**config.mk**
```make
export PLATFORM = asap7
export DESIGN_NAME = cep_encoder
export DESIGN_NICKNAME = d
export VERILOG_FILES = /design/src/rtl/cep_encoder.sv
export SDC_FILE = /design/constraint.sdc
export NUM_CORES = 1
export LEC_CHECK = 0
export BUFFER_PORTS_ARGS = -buffer_cell BUFx4_ASAP7_75t_R
export CORE_MARGIN = 1.2
export CORE_UTILIZATION = 30
export CORNER = TC
export DETAILED_ROUTE_END_ITERATION = 10
export SLEW_MARGIN = 10
export SYNTH_ARGS = -nofsm -noshare
export SYNTH_HDL_FRONTEND = slang
export SYNTH_SLANG_ARGS = --single-unit
```
**constraint.sdc**
```tcl
# times in ps, capacitances in fF
create_clock -name clk -period 360 [get_ports clk]
set_clock_uncertainty 15 [all_clocks]
set_input_delay 18 -clock clk [delete_from_list [all_inputs] [get_ports clk]]
set_output_delay 18 -clock clk [all_outputs]
set_load 2 [all_outputs]
```
**src/rtl/cep_encoder.sv**
```systemverilog
// Transmit-side CEP packer: one header beat plus up to MAX data words are assembled
// into a single package register and offered on a valid/ready port to the link TX.
`ifndef CEP_DEFINES_SV
`define CEP_DEFINES_SV
`define CEP_WORD_WIDTH            64
`define CEP_DATA_WIDTH            512
`define CEP_LAST_SUBLINE_WIDTH    1
`define CEP_LAST_SUBLINE_LO       0
`define CEP_SUBLINE_ID_WIDTH      2
`define CEP_SUBLINE_ID_LO         1
`define CEP_MESI_WIDTH            2
`define CEP_MESI_LO               3
`define CEP_MSHRID_WIDTH          8
`define CEP_MSHRID_LO             5
`define CEP_MSG_TYPE_WIDTH        8
`define CEP_MSG_TYPE_LO           13
`define CEP_LENGTH_WIDTH          8
`define CEP_LENGTH_LO             21
`define CEP_IS_REQUEST_BIT        29
`define CEP_SRC_CHIPID_WIDTH      14
`define CEP_SRC_CHIPID_LO         30
`define CEP_DATA_SIZE_WIDTH       3
`define CEP_DATA_SIZE_LO          64
`define CEP_CACHE_TYPE_WIDTH      1
`define CEP_CACHE_TYPE_LO         67
`define CEP_SUBLINE_VECTOR_WIDTH  4
`define CEP_SUBLINE_VECTOR_LO     68
`define CEP_ADDR_WIDTH            40
`define CEP_ADDR_LO               128
`endif

module cep_encoder #(
   parameter bit          BACK_TO_BACK = 1'b1,
   parameter int unsigned CNT_WIDTH    = 3
) (
   input  logic                                 clk,
   input  logic                                 rst_n,
   input  logic                                 hdr_val,
   output logic                                 hdr_rdy,
   input  logic                                 is_request,
   input  logic [`CEP_LAST_SUBLINE_WIDTH-1:0]   last_subline,
   input  logic [`CEP_SUBLINE_ID_WIDTH-1:0]     subline_id,
   input  logic [`CEP_MESI_WIDTH-1:0]           mesi,
   input  logic [`CEP_MSHRID_WIDTH-1:0]         mshrid,
   input  logic [`CEP_MSG_TYPE_WIDTH-1:0]       msg_type,
   input  logic [`CEP_LENGTH_WIDTH-1:0]         length,
   input  logic [`CEP_DATA_SIZE_WIDTH-1:0]      data_size,
   input  logic [`CEP_CACHE_TYPE_WIDTH-1:0]     cache_type,
   input  logic [`CEP_SUBLINE_VECTOR_WIDTH-1:0] subline_vector,
   input  logic [`CEP_ADDR_WIDTH-1:0]           addr,
   input  logic [`CEP_SRC_CHIPID_WIDTH-1:0]     src_chipid,
   input  logic [CNT_WIDTH-1:0]                 num_words,
   input  logic                                 word_val,
   output logic                                 word_rdy,
   input  logic [`CEP_WORD_WIDTH-1:0]           word_data,
   output logic                                 cep_val,
   input  logic                                 cep_rdy,
   output logic [`CEP_DATA_WIDTH-1:0]           cep_pkg,
   output logic                                 num_err
);

   localparam int unsigned WORD_W    = `CEP_WORD_WIDTH;
   localparam int unsigned DATA_W    = `CEP_DATA_WIDTH;
   localparam int unsigned NUM_SLOTS = DATA_W / WORD_W;
   localparam int unsigned REQ_BASE  = 3;
   localparam int unsigned RSP_BASE  = 1;
   localparam logic [CNT_WIDTH-1:0] REQ_MAX = CNT_WIDTH'(5);
   localparam logic [CNT_WIDTH-1:0] RSP_MAX = CNT_WIDTH'(7);

   typedef enum logic [1:0] {S_IDLE, S_DATA, S_SEND} state_e;

   state_e                state_q, state_d;
   logic [DATA_W-1:0]     pkg_q, pkg_d;
   logic [CNT_WIDTH-1:0]  cnt_q, cnt_d;
   logic [CNT_WIDTH-1:0]  n_q, n_d;
   logic                  isreq_q, isreq_d;
   logic                  val_q, val_d;
   logic                  err_q, err_d;

   logic [CNT_WIDTH-1:0]  hdr_max;
   logic [CNT_WIDTH-1:0]  hdr_n;
   logic                  hdr_take;
   int unsigned           word_slot;

   assign hdr_max = is_request ? REQ_MAX : RSP_MAX;
   assign hdr_n   = (num_words > hdr_max) ? hdr_max : num_words;

   // Next-state, package assembly and ready generation.
   always_comb begin
      state_d   = state_q;
      pkg_d     = pkg_q;
      cnt_d     = cnt_q;
      n_d       = n_q;
      isreq_d   = isreq_q;
      err_d     = 1'b0;
      hdr_rdy   = 1'b0;
      word_rdy  = 1'b0;
      hdr_take  = 1'b0;
      word_slot = (isreq_q ? REQ_BASE : RSP_BASE) + 32'(cnt_q);

      case (state_q)
         S_IDLE: hdr_rdy = 1'b1;
         S_DATA: begin
            word_rdy = 1'b1;
            if (word_val) begin
               for (int unsigned k = 0; k < NUM_SLOTS; k++) begin
                  if (word_slot == k) pkg_d[k*WORD_W +: WORD_W] = word_data;
               end
               cnt_d = CNT_WIDTH'(cnt_q + 1'b1);
               if (CNT_WIDTH'(cnt_q + 1'b1) == n_q) state_d = S_SEND;
            end
         end
         S_SEND: begin
            hdr_rdy = BACK_TO_BACK & cep_rdy;
            if (cep_rdy) state_d = S_IDLE;
         end
         default: state_d = S_IDLE;
      endcase

      hdr_take = hdr_val & hdr_rdy;
      if (hdr_take) begin
         pkg_d = '0;
         pkg_d[`CEP_LAST_SUBLINE_LO +: `CEP_LAST_SUBLINE_WIDTH] = last_subline;
         pkg_d[`CEP_SUBLINE_ID_LO   +: `CEP_SUBLINE_ID_WIDTH]   = subline_id;
         pkg_d[`CEP_MESI_LO         +: `CEP_MESI_WIDTH]         = mesi;
         pkg_d[`CEP_MSHRID_LO       +: `CEP_MSHRID_WIDTH]       = mshrid;
         pkg_d[`CEP_MSG_TYPE_LO     +: `CEP_MSG_TYPE_WIDTH]     = msg_type;
         pkg_d[`CEP_LENGTH_LO       +: `CEP_LENGTH_WIDTH]       = length;
         pkg_d[`CEP_IS_REQUEST_BIT]                             = is_request;
         pkg_d[`CEP_SRC_CHIPID_LO   +: `CEP_SRC_CHIPID_WIDTH]   = src_chipid;
         if (is_request) begin
            pkg_d[`CEP_DATA_SIZE_LO      +: `CEP_DATA_SIZE_WIDTH]      = data_size;
            pkg_d[`CEP_CACHE_TYPE_LO     +: `CEP_CACHE_TYPE_WIDTH]     = cache_type;
            pkg_d[`CEP_SUBLINE_VECTOR_LO +: `CEP_SUBLINE_VECTOR_WIDTH] = subline_vector;
            pkg_d[`CEP_ADDR_LO           +: `CEP_ADDR_WIDTH]           = addr;
         end
         isreq_d = is_request;
         n_d     = hdr_n;
         cnt_d   = '0;
         err_d   = (num_words > hdr_max);
         state_d = (hdr_n == '0) ? S_SEND : S_DATA;
      end

      val_d = (state_d == S_SEND);
   end

   // State and output registers.
   always_ff @(posedge clk or negedge rst_n) begin
      if (!rst_n) begin
         state_q <= S_IDLE;
         pkg_q   <= '0;
         cnt_q   <= '0;
         n_q     <= '0;
         isreq_q <= 1'b0;
         val_q   <= 1'b0;
         err_q   <= 1'b0;
      end else begin
         state_q <= state_d;
         pkg_q   <= pkg_d;
         cnt_q   <= cnt_d;
         n_q     <= n_d;
         isreq_q <= isreq_d;
         val_q   <= val_d;
         err_q   <= err_d;
      end
   end

   assign cep_val = val_q;
   assign cep_pkg = pkg_q;
   assign num_err = err_q;

endmodule

```
**asap7_excerpts/config.mk**
```make
# Excerpt of asap7/config.mk
# A value set with ?= is a default, which the design's own settings replace.
export DONT_USE_CELLS          = *x1p*_ASAP7* *xp*_ASAP7*
export DONT_USE_CELLS          += SDF* ICG*
export IO_PLACER_H             ?= M4
export IO_PLACER_V             ?= M5
export MIN_ROUTING_LAYER       ?= M2
export MIN_CLK_ROUTING_LAYER   ?= M4
export MAX_ROUTING_LAYER       ?= M7
```
**asap7_excerpts/tech.lef**
```lef
# Excerpt of asap7/lef/asap7_tech_1x_201209.lef
LAYER M2
  TYPE ROUTING ;
  DIRECTION HORIZONTAL ;
  WIDTH 0.018 ;
  PITCH 0.045 0.036 ;
END M2
LAYER M3
  TYPE ROUTING ;
  DIRECTION VERTICAL ;
  PITCH 0.036 ;
  WIDTH 0.018 ;
END M3
LAYER M4
  TYPE ROUTING ;
  DIRECTION HORIZONTAL ;
  PITCH 0.048 ;
  WIDTH 0.024 ;
END M4
LAYER M5
  TYPE ROUTING ;
  DIRECTION VERTICAL ;
  PITCH 0.048 ;
  WIDTH 0.024 ;
END M5
LAYER M6
  TYPE ROUTING ;
  DIRECTION HORIZONTAL ;
  PITCH 0.064 ;
  WIDTH 0.032 ;
END M6
LAYER M7
  TYPE ROUTING ;
  DIRECTION VERTICAL ;
  PITCH 0.064 ;
  WIDTH 0.032 ;
  TYPE ROUTING ;
  DIRECTION VERTICAL ;
END M7
# Excerpt of asap7/lef/asap7sc7p5t_28_R_1x_220121a.lef
SITE asap7sc7p5t
  CLASS CORE ;
  SIZE 0.054 BY 0.270 ;
END asap7sc7p5t
```
**asap7_excerpts/setRC.tcl**
```tcl
# Excerpt of asap7/setRC.tcl
# kohm/um and fF/um, for estimates until the routed wires are extracted.
set_layer_rc -layer M2 -resistance 4.62311E-02 -capacitance 1.84542E-01
set_layer_rc -layer M3 -resistance 3.63251E-02 -capacitance 1.53955E-01
set_layer_rc -layer M4 -resistance 2.03083E-02 -capacitance 1.89434E-01
set_layer_rc -layer M5 -resistance 1.93005E-02 -capacitance 1.71593E-01
set_layer_rc -layer M6 -resistance 1.18619E-02 -capacitance 1.76146E-01
set_layer_rc -layer M7 -resistance 1.25311E-02 -capacitance 1.47030E-01
set_wire_rc -signal -resistance 3.23151E-02 -capacitance 1.73323E-01
set_wire_rc -clock -resistance 5.13971E-02 -capacitance 1.44549E-01
```
**asap7_excerpts/cells.lib**
```liberty
/* Excerpt of the cell library that the flow read, with its values unchanged. It holds, for a
   selection of cell families, the type with the most total area after synthesis of run 1. It also
   covers part of the worst setup path after layout of run 1. Some of that path's arcs have their
   delay table, with only the index points near the path's slews and loads. Of an arc's conditions,
   only those that set its delay on the path are kept. The other tables are samples, cut to their
   first index points. Units and nominal conditions, the same in each file, are given once. Other
   cells, attributes and tables are omitted. */
/* asap7/lib/NLDM/asap7sc7p5t_AO_RVT_TT_nldm_211120.lib.gz */
library (asap7sc7p5t_AO_RVT_TT_nldm_211120) {
  delay_model : table_lookup;
  capacitive_load_unit (1,ff);
  leakage_power_unit : "1pW";
  time_unit : "1ps";
  voltage_unit : "1V";
  input_threshold_pct_fall : 50;
  input_threshold_pct_rise : 50;
  nom_temperature : 25;
  nom_voltage : 0.7;
  output_threshold_pct_fall : 50;
  output_threshold_pct_rise : 50;
  slew_lower_threshold_pct_fall : 10;
  slew_lower_threshold_pct_rise : 10;
  slew_upper_threshold_pct_fall : 90;
  slew_upper_threshold_pct_rise : 90;
  operating_conditions (PVT_0P7V_25C) {
    process : 1;
    temperature : 25;
    voltage : 0.7;
  }
  cell (AO211x2_ASAP7_75t_R) {
    area : 0.23328;
    leakage_power () {
      value : 187.765;
    }
    pin (Y) {
      direction : output;
      function : "(A1 * A2) + (B) + (C)";
      max_capacitance : 92.16;
    }
    pin (A1) {
      direction : input;
      capacitance : 0.904652;
      rise_capacitance : 0.889725;
      fall_capacitance : 0.904652;
    }
    pin (A2) {
      direction : input;
      capacitance : 0.85239;
      rise_capacitance : 0.844793;
      fall_capacitance : 0.85239;
    }
    pin (B) {
      direction : input;
      capacitance : 0.820134;
      rise_capacitance : 0.806436;
      fall_capacitance : 0.820134;
    }
    pin (C) {
      direction : input;
      capacitance : 0.859869;
      rise_capacitance : 0.859869;
      fall_capacitance : 0.858046;
    }
  }
}
/* asap7/lib/NLDM/asap7sc7p5t_INVBUF_RVT_TT_nldm_220122.lib.gz */
library (asap7sc7p5t_INVBUF_RVT_TT_nldm_211120) {
  lu_table_template (delay_template_7x7_x1) {
    variable_1 : input_net_transition;
    variable_2 : total_output_net_capacitance;
  }
  cell (BUFx2_ASAP7_75t_R) {
    area : 0.0729;
    leakage_power () {
      value : 136.426;
    }
    pin (Y) {
      direction : output;
      function : "A";
      max_capacitance : 92.16;
      timing () {
        related_pin : "A";
        timing_sense : positive_unate;
        timing_type : combinational;
        cell_fall (delay_template_7x7_x1) {
          index_1 ("5, 10, 20");
          index_2 ("1.44, 2.88");
          values ( \
            "18.469, 21.5177", \
            "20.1543, 23.2247", \
            "23.8343, 26.8191" \
          );
        }
      }
    }
    pin (A) {
      direction : input;
      capacitance : 0.534279;
      rise_capacitance : 0.534279;
      fall_capacitance : 0.53423;
    }
  }
  cell (BUFx3_ASAP7_75t_R) {
    area : 0.08748;
    pin (Y) {
      direction : output;
      function : "A";
      max_capacitance : 92.16;
      timing () {
        related_pin : "A";
        timing_sense : positive_unate;
        timing_type : combinational;
        cell_fall (delay_template_7x7_x1) {
          index_1 ("10, 20, 40");
          index_2 ("1.44, 2.88, 5.76");
          values ( \
            "18.3329, 20.5664, 24.3236", \
            "22.0225, 24.2364, 27.9728", \
            "28.2286, 30.5576, 34.4179" \
          );
        }
      }
    }
    pin (A) {
      direction : input;
      capacitance : 0.62959;
      rise_capacitance : 0.62959;
      fall_capacitance : 0.629566;
    }
  }
  cell (INVx1_ASAP7_75t_R) {
    area : 0.04374;
    leakage_power () {
      value : 51.1588;
    }
    pin (Y) {
      direction : output;
      function : "!A";
      max_capacitance : 46.08;
    }
    pin (A) {
      direction : input;
      capacitance : 0.619928;
      rise_capacitance : 0.619928;
      fall_capacitance : 0.619647;
    }
  }
}
/* asap7/lib/NLDM/asap7sc7p5t_OA_RVT_TT_nldm_211120.lib.gz */
library (asap7sc7p5t_OA_RVT_TT_nldm_211120) {
  lu_table_template (delay_template_7x7_x1) {
    variable_1 : input_net_transition;
    variable_2 : total_output_net_capacitance;
  }
  cell (OA211x2_ASAP7_75t_R) {
    area : 0.11664;
    leakage_power () {
      value : 158.446;
    }
    pin (Y) {
      direction : output;
      function : "(A1 * B * C) + (A2 * B * C)";
      max_capacitance : 92.16;
      timing () {
        related_pin : "C";
        timing_sense : positive_unate;
        timing_type : combinational;
        when : "(A1 * A2 * B)";
        cell_fall (delay_template_7x7_x1) {
          index_1 ("80, 160");
          index_2 ("1.44, 2.88, 5.76");
          values ( \
            "64.0913, 68.2256, 74.6866", \
            "86.499, 91.0953, 98.195" \
          );
        }
      }
    }
    pin (A1) {
      direction : input;
      capacitance : 0.488092;
      rise_capacitance : 0.483123;
      fall_capacitance : 0.488092;
    }
    pin (A2) {
      direction : input;
      capacitance : 0.516908;
      rise_capacitance : 0.516651;
      fall_capacitance : 0.516908;
    }
    pin (B) {
      direction : input;
      capacitance : 0.393812;
      rise_capacitance : 0.393812;
      fall_capacitance : 0.387549;
    }
    pin (C) {
      direction : input;
      capacitance : 0.404454;
      rise_capacitance : 0.404454;
      fall_capacitance : 0.395856;
    }
  }
}
/* asap7/lib/NLDM/asap7sc7p5t_SEQ_RVT_TT_nldm_220123.lib */
library (asap7sc7p5t_SEQ_RVT_TT_nldm_220123) {
  lu_table_template (delay_template_7x7) {
    variable_1 : input_net_transition;
    variable_2 : total_output_net_capacitance;
  }
  power_lut_template (passive_power_template_7x1) {
    variable_1 : input_transition_time;
  }
  cell (DFFASRHQNx1_ASAP7_75t_R) {
    area : 0.37908;
    leakage_power () {
      value : 288.555;
    }
    pin (QN) {
      direction : output;
      function : "IQN";
      max_capacitance : 46.08;
      timing () {
        related_pin : "CLK";
        timing_sense : non_unate;
        timing_type : rising_edge;
        cell_rise (delay_template_7x7) {
          index_1 ("10, 20, 40");
          index_2 ("2.88, 5.76");
          values ( \
            "66.7304, 80.8384", \
            "70.0939, 84.197", \
            "75.668, 89.7751" \
          );
        }
      }
    }
    pin (CLK) {
      direction : input;
      capacitance : 0.462899;
      rise_capacitance : 0.462899;
      fall_capacitance : 0.461096;
      internal_power () {
        when : "(!D * !RESETN * !SETN * !QN)";
        rise_power (passive_power_template_7x1) {
          index_1 ("5, 10, 20");
          values ( \
            "0.267014, 0.264108, 0.259228" \
          );
        }
      }
    }
    pin (D) {
      direction : input;
      capacitance : 0.561679;
      rise_capacitance : 0.561679;
      fall_capacitance : 0.558755;
    }
    pin (RESETN) {
      direction : input;
      capacitance : 0.73979;
      rise_capacitance : 0.73979;
      fall_capacitance : 0.737324;
    }
    pin (SETN) {
      direction : input;
      capacitance : 1.07945;
      rise_capacitance : 1.07724;
      fall_capacitance : 1.07945;
    }
    ff (IQN,IQNN) {
      clear : "!SETN";
      clocked_on : "CLK";
      next_state : "!D";
      preset : "!RESETN";
    }
  }
}
/* asap7/lib/NLDM/asap7sc7p5t_SIMPLE_RVT_TT_nldm_211120.lib.gz */
library (asap7sc7p5t_SIMPLE_RVT_TT_nldm_211120) {
  lu_table_template (delay_template_7x7_x1) {
    variable_1 : input_net_transition;
    variable_2 : total_output_net_capacitance;
  }
  cell (NAND2x2_ASAP7_75t_R) {
    area : 0.1458;
    pin (Y) {
      direction : output;
      function : "(!A) + (!B)";
      max_capacitance : 92.16;
      timing () {
        related_pin : "B";
        timing_sense : negative_unate;
        timing_type : combinational;
        cell_fall (delay_template_7x7_x1) {
          index_1 ("10, 20");
          index_2 ("5.76, 11.52, 23.04");
          values ( \
            "14.6821, 22.9604, 39.4887", \
            "17.8812, 26.0806, 42.7069" \
          );
        }
      }
    }
    pin (A) {
      direction : input;
      capacitance : 1.92205;
      rise_capacitance : 1.92205;
      fall_capacitance : 1.84754;
    }
    pin (B) {
      direction : input;
      capacitance : 2.03952;
      rise_capacitance : 2.03814;
      fall_capacitance : 2.03952;
    }
  }
}
```
== The excerpt's cells in the synthesized netlist of run 1 ==
{| class="wikitable"
|+ Instances and area
! library cell !! count !! total area (um^2)
|-
| DFFASRHQNx1 || 522 || 197.880
|-
| OA211x2 || 419 || 48.872
|-
| AO211x2 || 128 || 29.860
|-
| INVx1 || 522 || 22.832
|-
| BUFx2 || 180 || 13.122
|-
| BUFx3 || 22 || 1.925
|-
| other types (19) || 613 || 57.197
|-
| total || 2406 || 371.688
|}

== Cell delays on the worst setup path of the routed design of run 1 ==
Extracted parasitics: loads include the wires, and delays are computed at the effective capacitance, not at the whole load.

* Path type: register -> register
* Launch clock arrival: 107.1 ps

{| class="wikitable"
|+ Arcs
! library cell !! timing arc !! transitions !! wire delay to the input (ps) !! slew at the input (ps) !! load (fF) !! cell delay (ps)
|-
| DFFASRHQNx1 || CLK to QN || rise to rise || 0.0 || 18.4 || 4.09 || 75.3
|-
| BUFx6f || A to Y || rise to rise || 0.6 || 51.2 || 3.71 || 27.2
|-
| OA21x2 || A1 to Y || rise to rise || 0.6 || 11.5 || 2.96 || 26.8
|-
| NAND2x2 || B to Y || rise to fall || 0.2 || 18.8 || 5.99 || 17.2
|-
| BUFx6f || A to Y || fall to fall || 1.4 || 24.8 || 12.57 || 27.2
|-
| BUFx3 || A to Y || fall to fall || 3.1 || 23.3 || 1.26 || 22.7
|-
| BUFx6f || A to Y || fall to fall || 0.1 || 7.9 || 30.76 || 22.3
|-
| OA211x2 || C to Y || fall to fall || 25.5 || 88.5 || 0.71 || 64.3
|-
| BUFx2 || A to Y || fall to fall || 0.1 || 14.6 || 0.72 || 20.3
|}

* Data arrival time: 441.9 ps
* Data required time: 446.8 ps
* Path slack: 4.9 ps

==> results.ini, run 1 <==
[outcome]
outcome = complete, no violations

[logic_synthesis]
synth_top_area_frac = 0.5324
ys_seq_elements = 522
synth_top_cell_by_area = DFFASRHQNx1
synth_flop_cell = DFFASRHQNx1
seq_area_frac_synth = 0.5324
synthTopCellsByArea = DFFASRHQNx1 (53%), OA211x2 (13%), AO211x2 (8.0%), INVx1 (6.1%), AO21x1 (6.0%)
post_synth_num_cell_types = 25
synth_warnings = 1
postSynthCellCount = 2406
synth_common_cells = DFFASRHQNx1 (522), INVx1 (522), OA211x2 (419), AO21x1 (255), BUFx2 (180)
avgSynthCellArea_um2 = 0.1545
ys_async_sr_fraction = 1.000
syn_area_um2 = 371.7

[sta]
period_share = 0.9865
hold_viol_final = 0
fmaxAchievable_ghz = 2.816
tightest_slew_ps = 190.2
fin_hold_ws_ps = 3.160
slew_viol_final = 0
slew-limit-headroom = 0.4057
min_period_ps = 355.1
setup_viol = 0

[grt]
busiest_layer = M2
grt_usage = 0.1118
grt_max_degree = 108
grt_first_pass_wirelength_mm = 19.21
grt_pass1_vias = 28920
m2_usage = 0.2531
grtUsagem3 = 0.2243
grt_overflow_total = 0
grtUsagem4 = 0.04994

[worst_setup_path]
slowest_stage = DFFASRHQNx1
slowest_delay_ps = 75
crit_fanout = 48
worst-setup-path-type = flop to flop
cp_common_cell = BUFx6f
crit_required_ps = 447
cp-end-kind = flop
crit_chain = BUFx6f, OA21x2, NAND2x2, BUFx6f, BUFx3, BUFx6f, OA211x2, BUFx2
reg2reg_depth = 8
startpoint_type = flop
cp.arrival_ps = 442

[placement]
io_buffers = 679
dpl.cell_count = 3796
dp_hpwl_mm = 8.919
gp_congestion = 0.5777
dpl_cell_area_um2 = 466.9

[finish]
fill_cells = 5729
area_growth_pct = 44.26
finish.instance_area_um2 = 536.2
nets = 4437
drive_above_1_share = 0.5156
final_cells = 4619
antennaDiodeCount = 0

[cts]
clock_latency_ps = 107
cts_max_level = 1
cts_sinks = 522
cts_tree = done
cts.clk_slew.worst_paths_ps = 22
cts_buffers = 31
cts_root_buf = BUFx8
cts_buffer_depth = 3

[drt]
ant_nets = 0
wl_m3_mm = 6.459
wl_m4_mm = 1.998
drc = 0
num_vias = 32810
routed_wl_mm = 13.65
vias_per_cell = 7.102
initialDrtViolationCount = 772
drt-m2-wl_mm = 4.743
drt_pass1_iterations = 4
wl_per_cell_um = 2.956

[pwr]
power_density_nw_per_um2 = 16230
vdd_drop_max_uv = 4913
p_leak_nw = 451.5

[floorplan]
ios = 680
dieHeight_um = 37.60
core_um2 = 1224
start_util = 0.3036
die_area_um2 = 1414
die-width_um = 37.60
num_rows = 129

[hold_path]
holdPathStages = 5
hold_path_class = input port to flop

[flow_run]
max_cap_viol_count = 0

## kinds of logic (layout without fill, tap and decap cells)
kind of cell	Yosys count	count (layout)	synth area share
and+or+nand+nor	259	259	0.06170
DFF	522	522	0.5324
other	1	522	0.0001177
xor gates and xnor gates	5	5	0.002157
buffers and inverters	742	2111	0.1085
AOI/OAI and AO/OA	877	877	0.2951
## critical path: cells and delay by family, from the launching register on
kind                   cells  cell delay, ps
and+or+nand+nor            1              17
DFF                        1              75
AOI/OAI and AO/OA          2              91
buffers and inverters      5             120
## placed cells by master, fill, tap and decap left out, types with 43 or more instances in the layout
| master | instances |
|---|---|
| AND3x1 | 68 |
| BUFx6f | 43 |
| NAND2x1 | 88 |
| TIEHIx1 | 522 |
| OA211x2 | 419 |
| AOI21x1 | 66 |
| BUFx4 | 679 |
| AO211x2 | 128 |
| AND2x2 | 47 |
| BUFx2 | 750 |
| INVx1 | 522 |
| BUFx3 | 55 |
| DFFASRHQNx1 | 522 |
| AO21x1 | 255 |
## layout make-up
| cell class | count | area (um2) | area share |
|---|---|---|---|
| flip-flops and latches | 522 | 197.9 | 0.3690 |
| repair buffers | 1531 | 137.1 | 0.2557 |
| multi-input cells | 1141 | 133.5 | 0.2490 |
| inverters | 524 | 22.95 | 0.04280 |
| tie cells | 522 | 22.83 | 0.04258 |
| clock buffers | 43 | 11.27 | 0.02102 |
| well taps | 323 | 9.419 | 0.01757 |
| clock inverters | 13 | 1.196 | 0.002230 |
## worst paths after layout
kind / from / endpoint / slack [ps]
worst max register to register: state_q[1]$_DFF_PN0_ / cep_pkg[489]$_DFFE_PN0P_ / 5
worst min register to register: cep_pkg[29]$_DFFE_PN0P_ / cep_pkg[29]$_DFFE_PN0P_ / 42
max in group asynchronous: rst_n / cep_pkg[486]$_DFFE_PN0P_ / 136
min in group asynchronous: rst_n / cep_pkg[0]$_DFFE_PN0P_ / 15
worst min-delay path: word_data[7] / cep_pkg[199]$_DFFE_PN0P_ / 3
worst max-delay path: state_q[1]$_DFF_PN0_ / cep_pkg[489]$_DFFE_PN0P_ / 5
## metrics by stage
step / utilization / total power [W] / setup slack [ps] / setup TNS [ps]
final: 0.4379 / 0.008700 / 4.866 / 0
after global routing: 0.4379 / 0.008988 / -1.561 / -4.259
after CTS: 0.4365 / 0.008662 / 1.476 / 0
after detailed placement: 0.3813 / 0.006981 / -10.72 / -331.6
after global placement: 0.3813 / 0.006965 / -9.365 / -205.1
after floorplan: - / 0.005325 / 61.54 / 0
## timing repair
item | in CTS | in global routing
pin swaps | 0 | 46
hold buffers | 745 | 1
setup buffers | 8 | 12
setup endpoints to repair | 76 | 121
endpoints found under the hold margin | 1014 | 3
gates cloned | 0 | 1
## power by group
group / leakage (nW) / total [W] / switching, W / internal [W]
sequential: 80.0 / 0.00257 / 0.000271 / 0.00230
combinational: 353 / 0.00479 / 0.00233 / 0.00246
clock: 18.9 / 0.00133 / 0.000659 / 0.000674
total: 451 / 0.00870 / 0.00326 / 0.00544
## metal layers
metal	share of wire	vias to the layer above
M7	0	-
M5	0.033	10
M4	0.15	404
M2	0.35	18450
M3	0.47	2710
M1	-	11230
M6	0.00059	0
## registers in the layout, indices dropped and copies added (netlist names)
signal   count
cnt_q        3
cep_pkg    512
n_q          3
num_err      1
state_q      2
isreq_q      1
No activity file was read; power rests on OpenSTA's default activity.
==> run 2: changes to the inputs <==
Settings changed: CORE_UTILIZATION 30 to 55, PLACE_DENSITY from default to 0.82.
==> results.ini, run 2 (synthesis results as in run 1) <==
[outcome]
outcome = finished, violations left
failed_checks = negative setup slack

[floorplan]
die-width_um = 28.40
ios = 680
start_util = 0.5591
dieHeight_um = 28.40
die_area_um2 = 806.3
num_rows = 95
core_um2 = 664.8

[placement]
gp_congestion = 0.6070
dpl.cell_count = 3694
dp_hpwl_mm = 7.839
io_buffers = 679
dp_slack_ps = 21.93

[sta]
period_share = 1.020
layout_setup_ws_ps = -7.156
fmaxAchievable_ghz = 2.724
min_period_ps = 367.2
setup_viol = 7
hold_viol_final = 0
slew_viol_final = 0
tightest_slew_ps = 237.2
slew-limit-headroom = 0.2588

[grt]
grt_usage = 0.1862
grt_first_pass_wirelength_mm = 18.76
busiest_layer = M2
grtUsagem3 = 0.3868
grt_pass1_vias = 30390
grt_max_degree = 189
grt_overflow_total = 0
m2_usage = 0.3919
grtUsagem4 = 0.08387

[worst_setup_path]
r2r-start = state_q[0]$_DFF_PN0_
crit_fanout = 62
rr_endpoint = cep_pkg[491]$_DFFE_PN0P_
reg2reg_depth = 6
startpoint = state_q[0]$_DFF_PN0_
regToRegSetupSlack_ps = -7
cp-end-kind = flop
crit_required_ps = 423
cp.arrival_ps = 430
worst-setup-path-type = flop to flop
startpoint_type = flop
cp-endpoint = cep_pkg[491]$_DFFE_PN0P_

[cts]
cts_sinks = 522
cts.clk_slew.worst_paths_ps = 18
cts_buffers = 28
clock_latency_ps = 102
cts_root_buf = BUFx8
cts_tree = done
cts_buffer_depth = 3
cts_max_level = 1

[drt]
vias_per_cell = 7.736
num_vias = 33750
routed_wl_mm = 12.97
drt_pass1_iterations = 4
initialDrtViolationCount = 1320
ant_nets = 0
drc = 0
wl_per_cell_um = 2.972

[finish]
final_cells = 4363
nets = 4269
antennaDiodeCount = 0
area_growth_pct = 40.13
layout_common_cells = BUFx4 (678), BUFx2 (607), DFFASRHQNx1 (522), TIEHIx1 (522), INVx1 (521)
layout_commonest_cell = BUFx4
fill_cells = 2424
drive_above_1_share = 0.4955
largest_register_ffs = 512

[flow_run]
max_cap_viol_count = 0

[hold_path]
hold_path_class = input port to flop

[pwr]
p_leak_nw = 437.2
clkPwrFrac = 0.146
p_sw_frac = 0.3807
seq_power_share = 0.302
vdd_drop_max_uv = 7678
p_switching_w = 0.003292
intPower_w = 0.005355
power_density_nw_per_um2 = 16600
pwr-share-comb = 0.552

[run 2: cell types whose count changed in the layout (fill, tap and decap cells not counted), sizes merged]
cell,change
INV,-6
BUF,-165
[run 2: worst max-delay path, stage by stage (launching register included)]
cell	delay, ps
DFFASRHQNx1	72
INVx2	23
AND4x2	47
BUFx10	30
AO21x1	37
OA211x2	27
BUFx2	19
[run 2: metrics by stage]
step                      power [W]  hold slack [ps]  setup TNS (ps)    util  area, um2
after floorplan            0.005325           -18.16               0       -      394.5
after global routing       0.008835           0.7329         -0.9826  0.7834      520.8
final                      0.008648            3.754          -32.23  0.7834      520.8
after detailed placement   0.006894            16.71               0  0.6967      463.2
after CTS                  0.008427           0.4999               0  0.7805      518.9
after global placement     0.006836            18.44               0  0.6967      463.2
[run 2: repair_timing]
item | CTS | global route
setup buffers | 0 | 14
hold buffers | 603 | 1
setup endpoints to repair | 0 | 186
hold endpoints to repair | 986 | 1
[run 2: worst min path at each step]
stage	startpoint	endpoint	slack (ps)	cells past startpoint
detailed placement	rst_n	cep_pkg[63]$_DFFE_PN0P_	17	1
CTS	word_data[59]	cep_pkg[507]$_DFFE_PN0P_	0.5	5
global route	word_data[41]	cep_pkg[233]$_DFFE_PN0P_	0.7	5
floorplan	rst_n	cep_pkg[0]$_DFFE_PN0P_	-18	0
global placement	rst_n	cep_pkg[63]$_DFFE_PN0P_	18	1
finish	word_data[45]	cep_pkg[237]$_DFFE_PN0P_	4	5
[run 2: area by class of cell]
type                    instances  area, um2  share of cell area
clock inverters                 7     0.6415            0.001232
tie cells                     522      22.83             0.04384
multi-input cells            1141      133.6              0.2566
inverters                     524      22.96             0.04409
repair buffers               1366      124.9              0.2399
flip-flops and latches        522      197.9              0.3799
well taps                     238      6.940             0.01332
clock buffers                  43      11.02             0.02116
[run 2: layer usage]
layer	vias to the layer above	wire, um	share of wire
M4	627	2634	0.20
M2	17720	3262	0.25
M3	4507	6335	0.49
M5	8	726	0.056
M6	0	8	0.00062
M1	10890	-	-
M7	-	0	0
[run 2: power by group through the flow]
| stage | Clock (W) | Combinational [W] | Sequential [W] |
|---|---|---|---|
| 6_report | 0.00126 | 0.00477 | 0.00261 |
| 5_1_grt | 0.00129 | 0.00491 | 0.00263 |
| 4_1_cts | 0.00124 | 0.00459 | 0.00259 |
| 3_5_place_dp | 0 | 0.00427 | 0.00262 |
| 3_3_place_gp | 0 | 0.00422 | 0.00261 |
| 2_1_floorplan | 0 | 0.00275 | 0.00257 |
==> run 3: changes to the inputs <==
Clock period 360 ps to 420 ps, I/O delays scaled along.
==> results.ini, run 3 (synthesis results as in run 1) <==
[finish]
layout_commonest_cell = BUFx4
nets = 4245
drive_above_1_share = 0.4917
area_growth_pct = 39.12
layout_common_cells = BUFx4 (678), BUFx2 (608), INVx1 (522), DFFASRHQNx1 (522), TIEHIx1 (522)
post-route-util = 0.7778
antennaDiodeCount = 0
fill_cells = 2505
largest_register_ffs = 512

[drt]
wl_m3_mm = 6.306
wl_m4_mm = 2.576
wl_per_cell_um = 2.976
drt-m2-wl_mm = 3.306
ant_nets = 0
routed_wl_mm = 12.91
vias_per_cell = 7.732
initialDrtViolationCount = 1046
drt_pass1_iterations = 5
drc = 0
num_vias = 33560

[worst_setup_path]
startpoint_type = flop
rr_endpoint = cep_pkg[117]$_DFFE_PN0P_
crit_cells = 6
worst-setup-path-type = flop to flop
cp.arrival_ps = 511
slowest_stage = OA211x2
startpoint = state_q[0]$_DFF_PN0_
regToRegSetupSlack_ps = -12
cp-end-kind = flop
crit_fanout = 172
slowest_delay_ps = 96
crit_family = compound AO/OA/AOI/OAI gates
cp_common_cell = BUFx24
r2r-start = state_q[0]$_DFF_PN0_
crit_required_ps = 499
crit_chain = OA21x2, NAND2x1, BUFx24, BUFx24, OA211x2, BUFx2
crit_buf_inv = 3
reg2reg_depth = 6

[flow_run]
max_cap_viol_count = 0

[sta]
slew-limit-headroom = 0.2122
rsz0062_at_grt = no
fin_hold_ws_ps = -1.512
setup_viol = 10
tightest_slew_ps = 252.1
slew_viol_final = 0
layout_setup_ws_ps = -12.32
min_period_ps = 432.3
fmaxAchievable_ghz = 2.313
hold_viol_final = 1
period_share = 1.029

[cts]
cts_root_buf = BUFx8
cts_buffers = 28
clock_latency_ps = 102
cts_tree = done
cts_sinks = 522
cts_max_level = 1
cts.clk_slew.worst_paths_ps = 18
cts_buffer_depth = 3

[pwr]
p_sw_frac = 0.3827
seq_power_share = 0.303
p_switching_w = 0.002829
clkPwrFrac = 0.145
vdd_drop_max_uv = 6706
p_leak_nw = 427.0
intPower_w = 0.004562
power_density_nw_per_um2 = 14290
pwr-share-comb = 0.552

[floorplan]
die-width_um = 28.40
start_util = 0.5591
die_area_um2 = 806.3
core_um2 = 664.8
dieHeight_um = 28.40
num_rows = 95
ios = 680

[placement]
gp_congestion = 0.5971
dp_hpwl_mm = 7.718
io_buffers = 679

[outcome]
outcome = finished, violations left
failed_checks = negative hold slack, negative setup slack

[hold_path]
hold_path_class = input port to asynchronous set/reset pin

[grt]
grt_usage = 0.1862
grt_overflow_total = 0
grt_first_pass_wirelength_mm = 18.68
grt_max_degree = 223
grt_pass1_vias = 29990

==> run 3: cell types whose count changed in the layout (fill, tap and decap cells not counted), moves of 2 or more <==
cell / delta
BUFx6f: -18
BUFx3: -8
BUFx8: -5
BUFx10: +3
INVx3: +3
INVx4: +2
NAND2x1: +2
NAND2x2: -2
==> run 3: worst max-delay path by stage <==
stage	to
final	cep_pkg[117]$_DFFE_PN0P_
after global routing	cep_pkg[117]$_DFFE_PN0P_
after global placement	cep_pkg[358]$_DFFE_PN0P_
after floorplan	cep_pkg[320]$_DFFE_PN0P_
after CTS	cep_pkg[196]$_DFFE_PN0P_
after detailed placement	cep_pkg[382]$_DFFE_PN0P_
==> run 3: power by group through the flow <==
stage / Clock (W) / Sequential (W) / Combinational [W]
2_1_floorplan: 0 / 0.00220 / 0.00236
6_report: 0.00108 / 0.00224 / 0.00408
3_3_place_gp: 0 / 0.00224 / 0.00358
3_5_place_dp: 0 / 0.00225 / 0.00362
4_1_cts: 0.00106 / 0.00222 / 0.00394
5_1_grt: 0.00110 / 0.00226 / 0.00419
==> run 3: final cells by class <==
cell class / instances / area, um2 / share of cell area
tap: 238 / 6.940 / 0.01342
tie: 522 / 22.83 / 0.04415
inverter: 524 / 22.95 / 0.04438
sequential: 522 / 197.9 / 0.3827
clock buffer: 38 / 10.38 / 0.02008
multi-input combinational: 1141 / 133.4 / 0.2580
timing repair buffer: 1342 / 121.3 / 0.2346
clock inverter: 13 / 1.385 / 0.002679
==> run 3: worst register-to-register path: cells and delay by family (launching register included) <==
kind	cells	stage delay, ps
buffers and inverters	3	92
AO/OA/AOI/OAI	2	209
AND/OR/NAND/NOR	1	28
flip-flops	1	81
==> run 3: per-stage QoR <==
step                      setup slack (ps)  total power [W]  instance area (um2)  std cells  setup TNS, ps
after CTS                            53.48         0.007222                516.4       4336              0
final                               -12.32         0.007392                517.1       4340         -80.30
after detailed placement             67.01         0.005868                460.3       3678              0
after floorplan                      121.5         0.004564                394.5       2927              0
after global routing                 8.244         0.007553                517.1       4340              0
after global placement               75.41         0.005818                460.3       3678              0
==> run 3: metal layers <==
layer	vias up	track usage	part of all wire
M6	2	0.0009927	0.0010
M5	16	0.05331	0.055
M7	-	0	0
M3	4322	0.3860	0.49
M1	10850	-	-
M2	17720	0.3945	0.26
M4	651	0.08411	0.20
==> run 3: what timing repair did <==
| action | in CTS | in global routing |
|---|---|---|
| hold endpoints to repair | 751 | 0 |
| endpoints found under the setup margin | 0 | 12 |
| setup buffers | 0 | 3 |
| hold buffers | 607 | 0 |
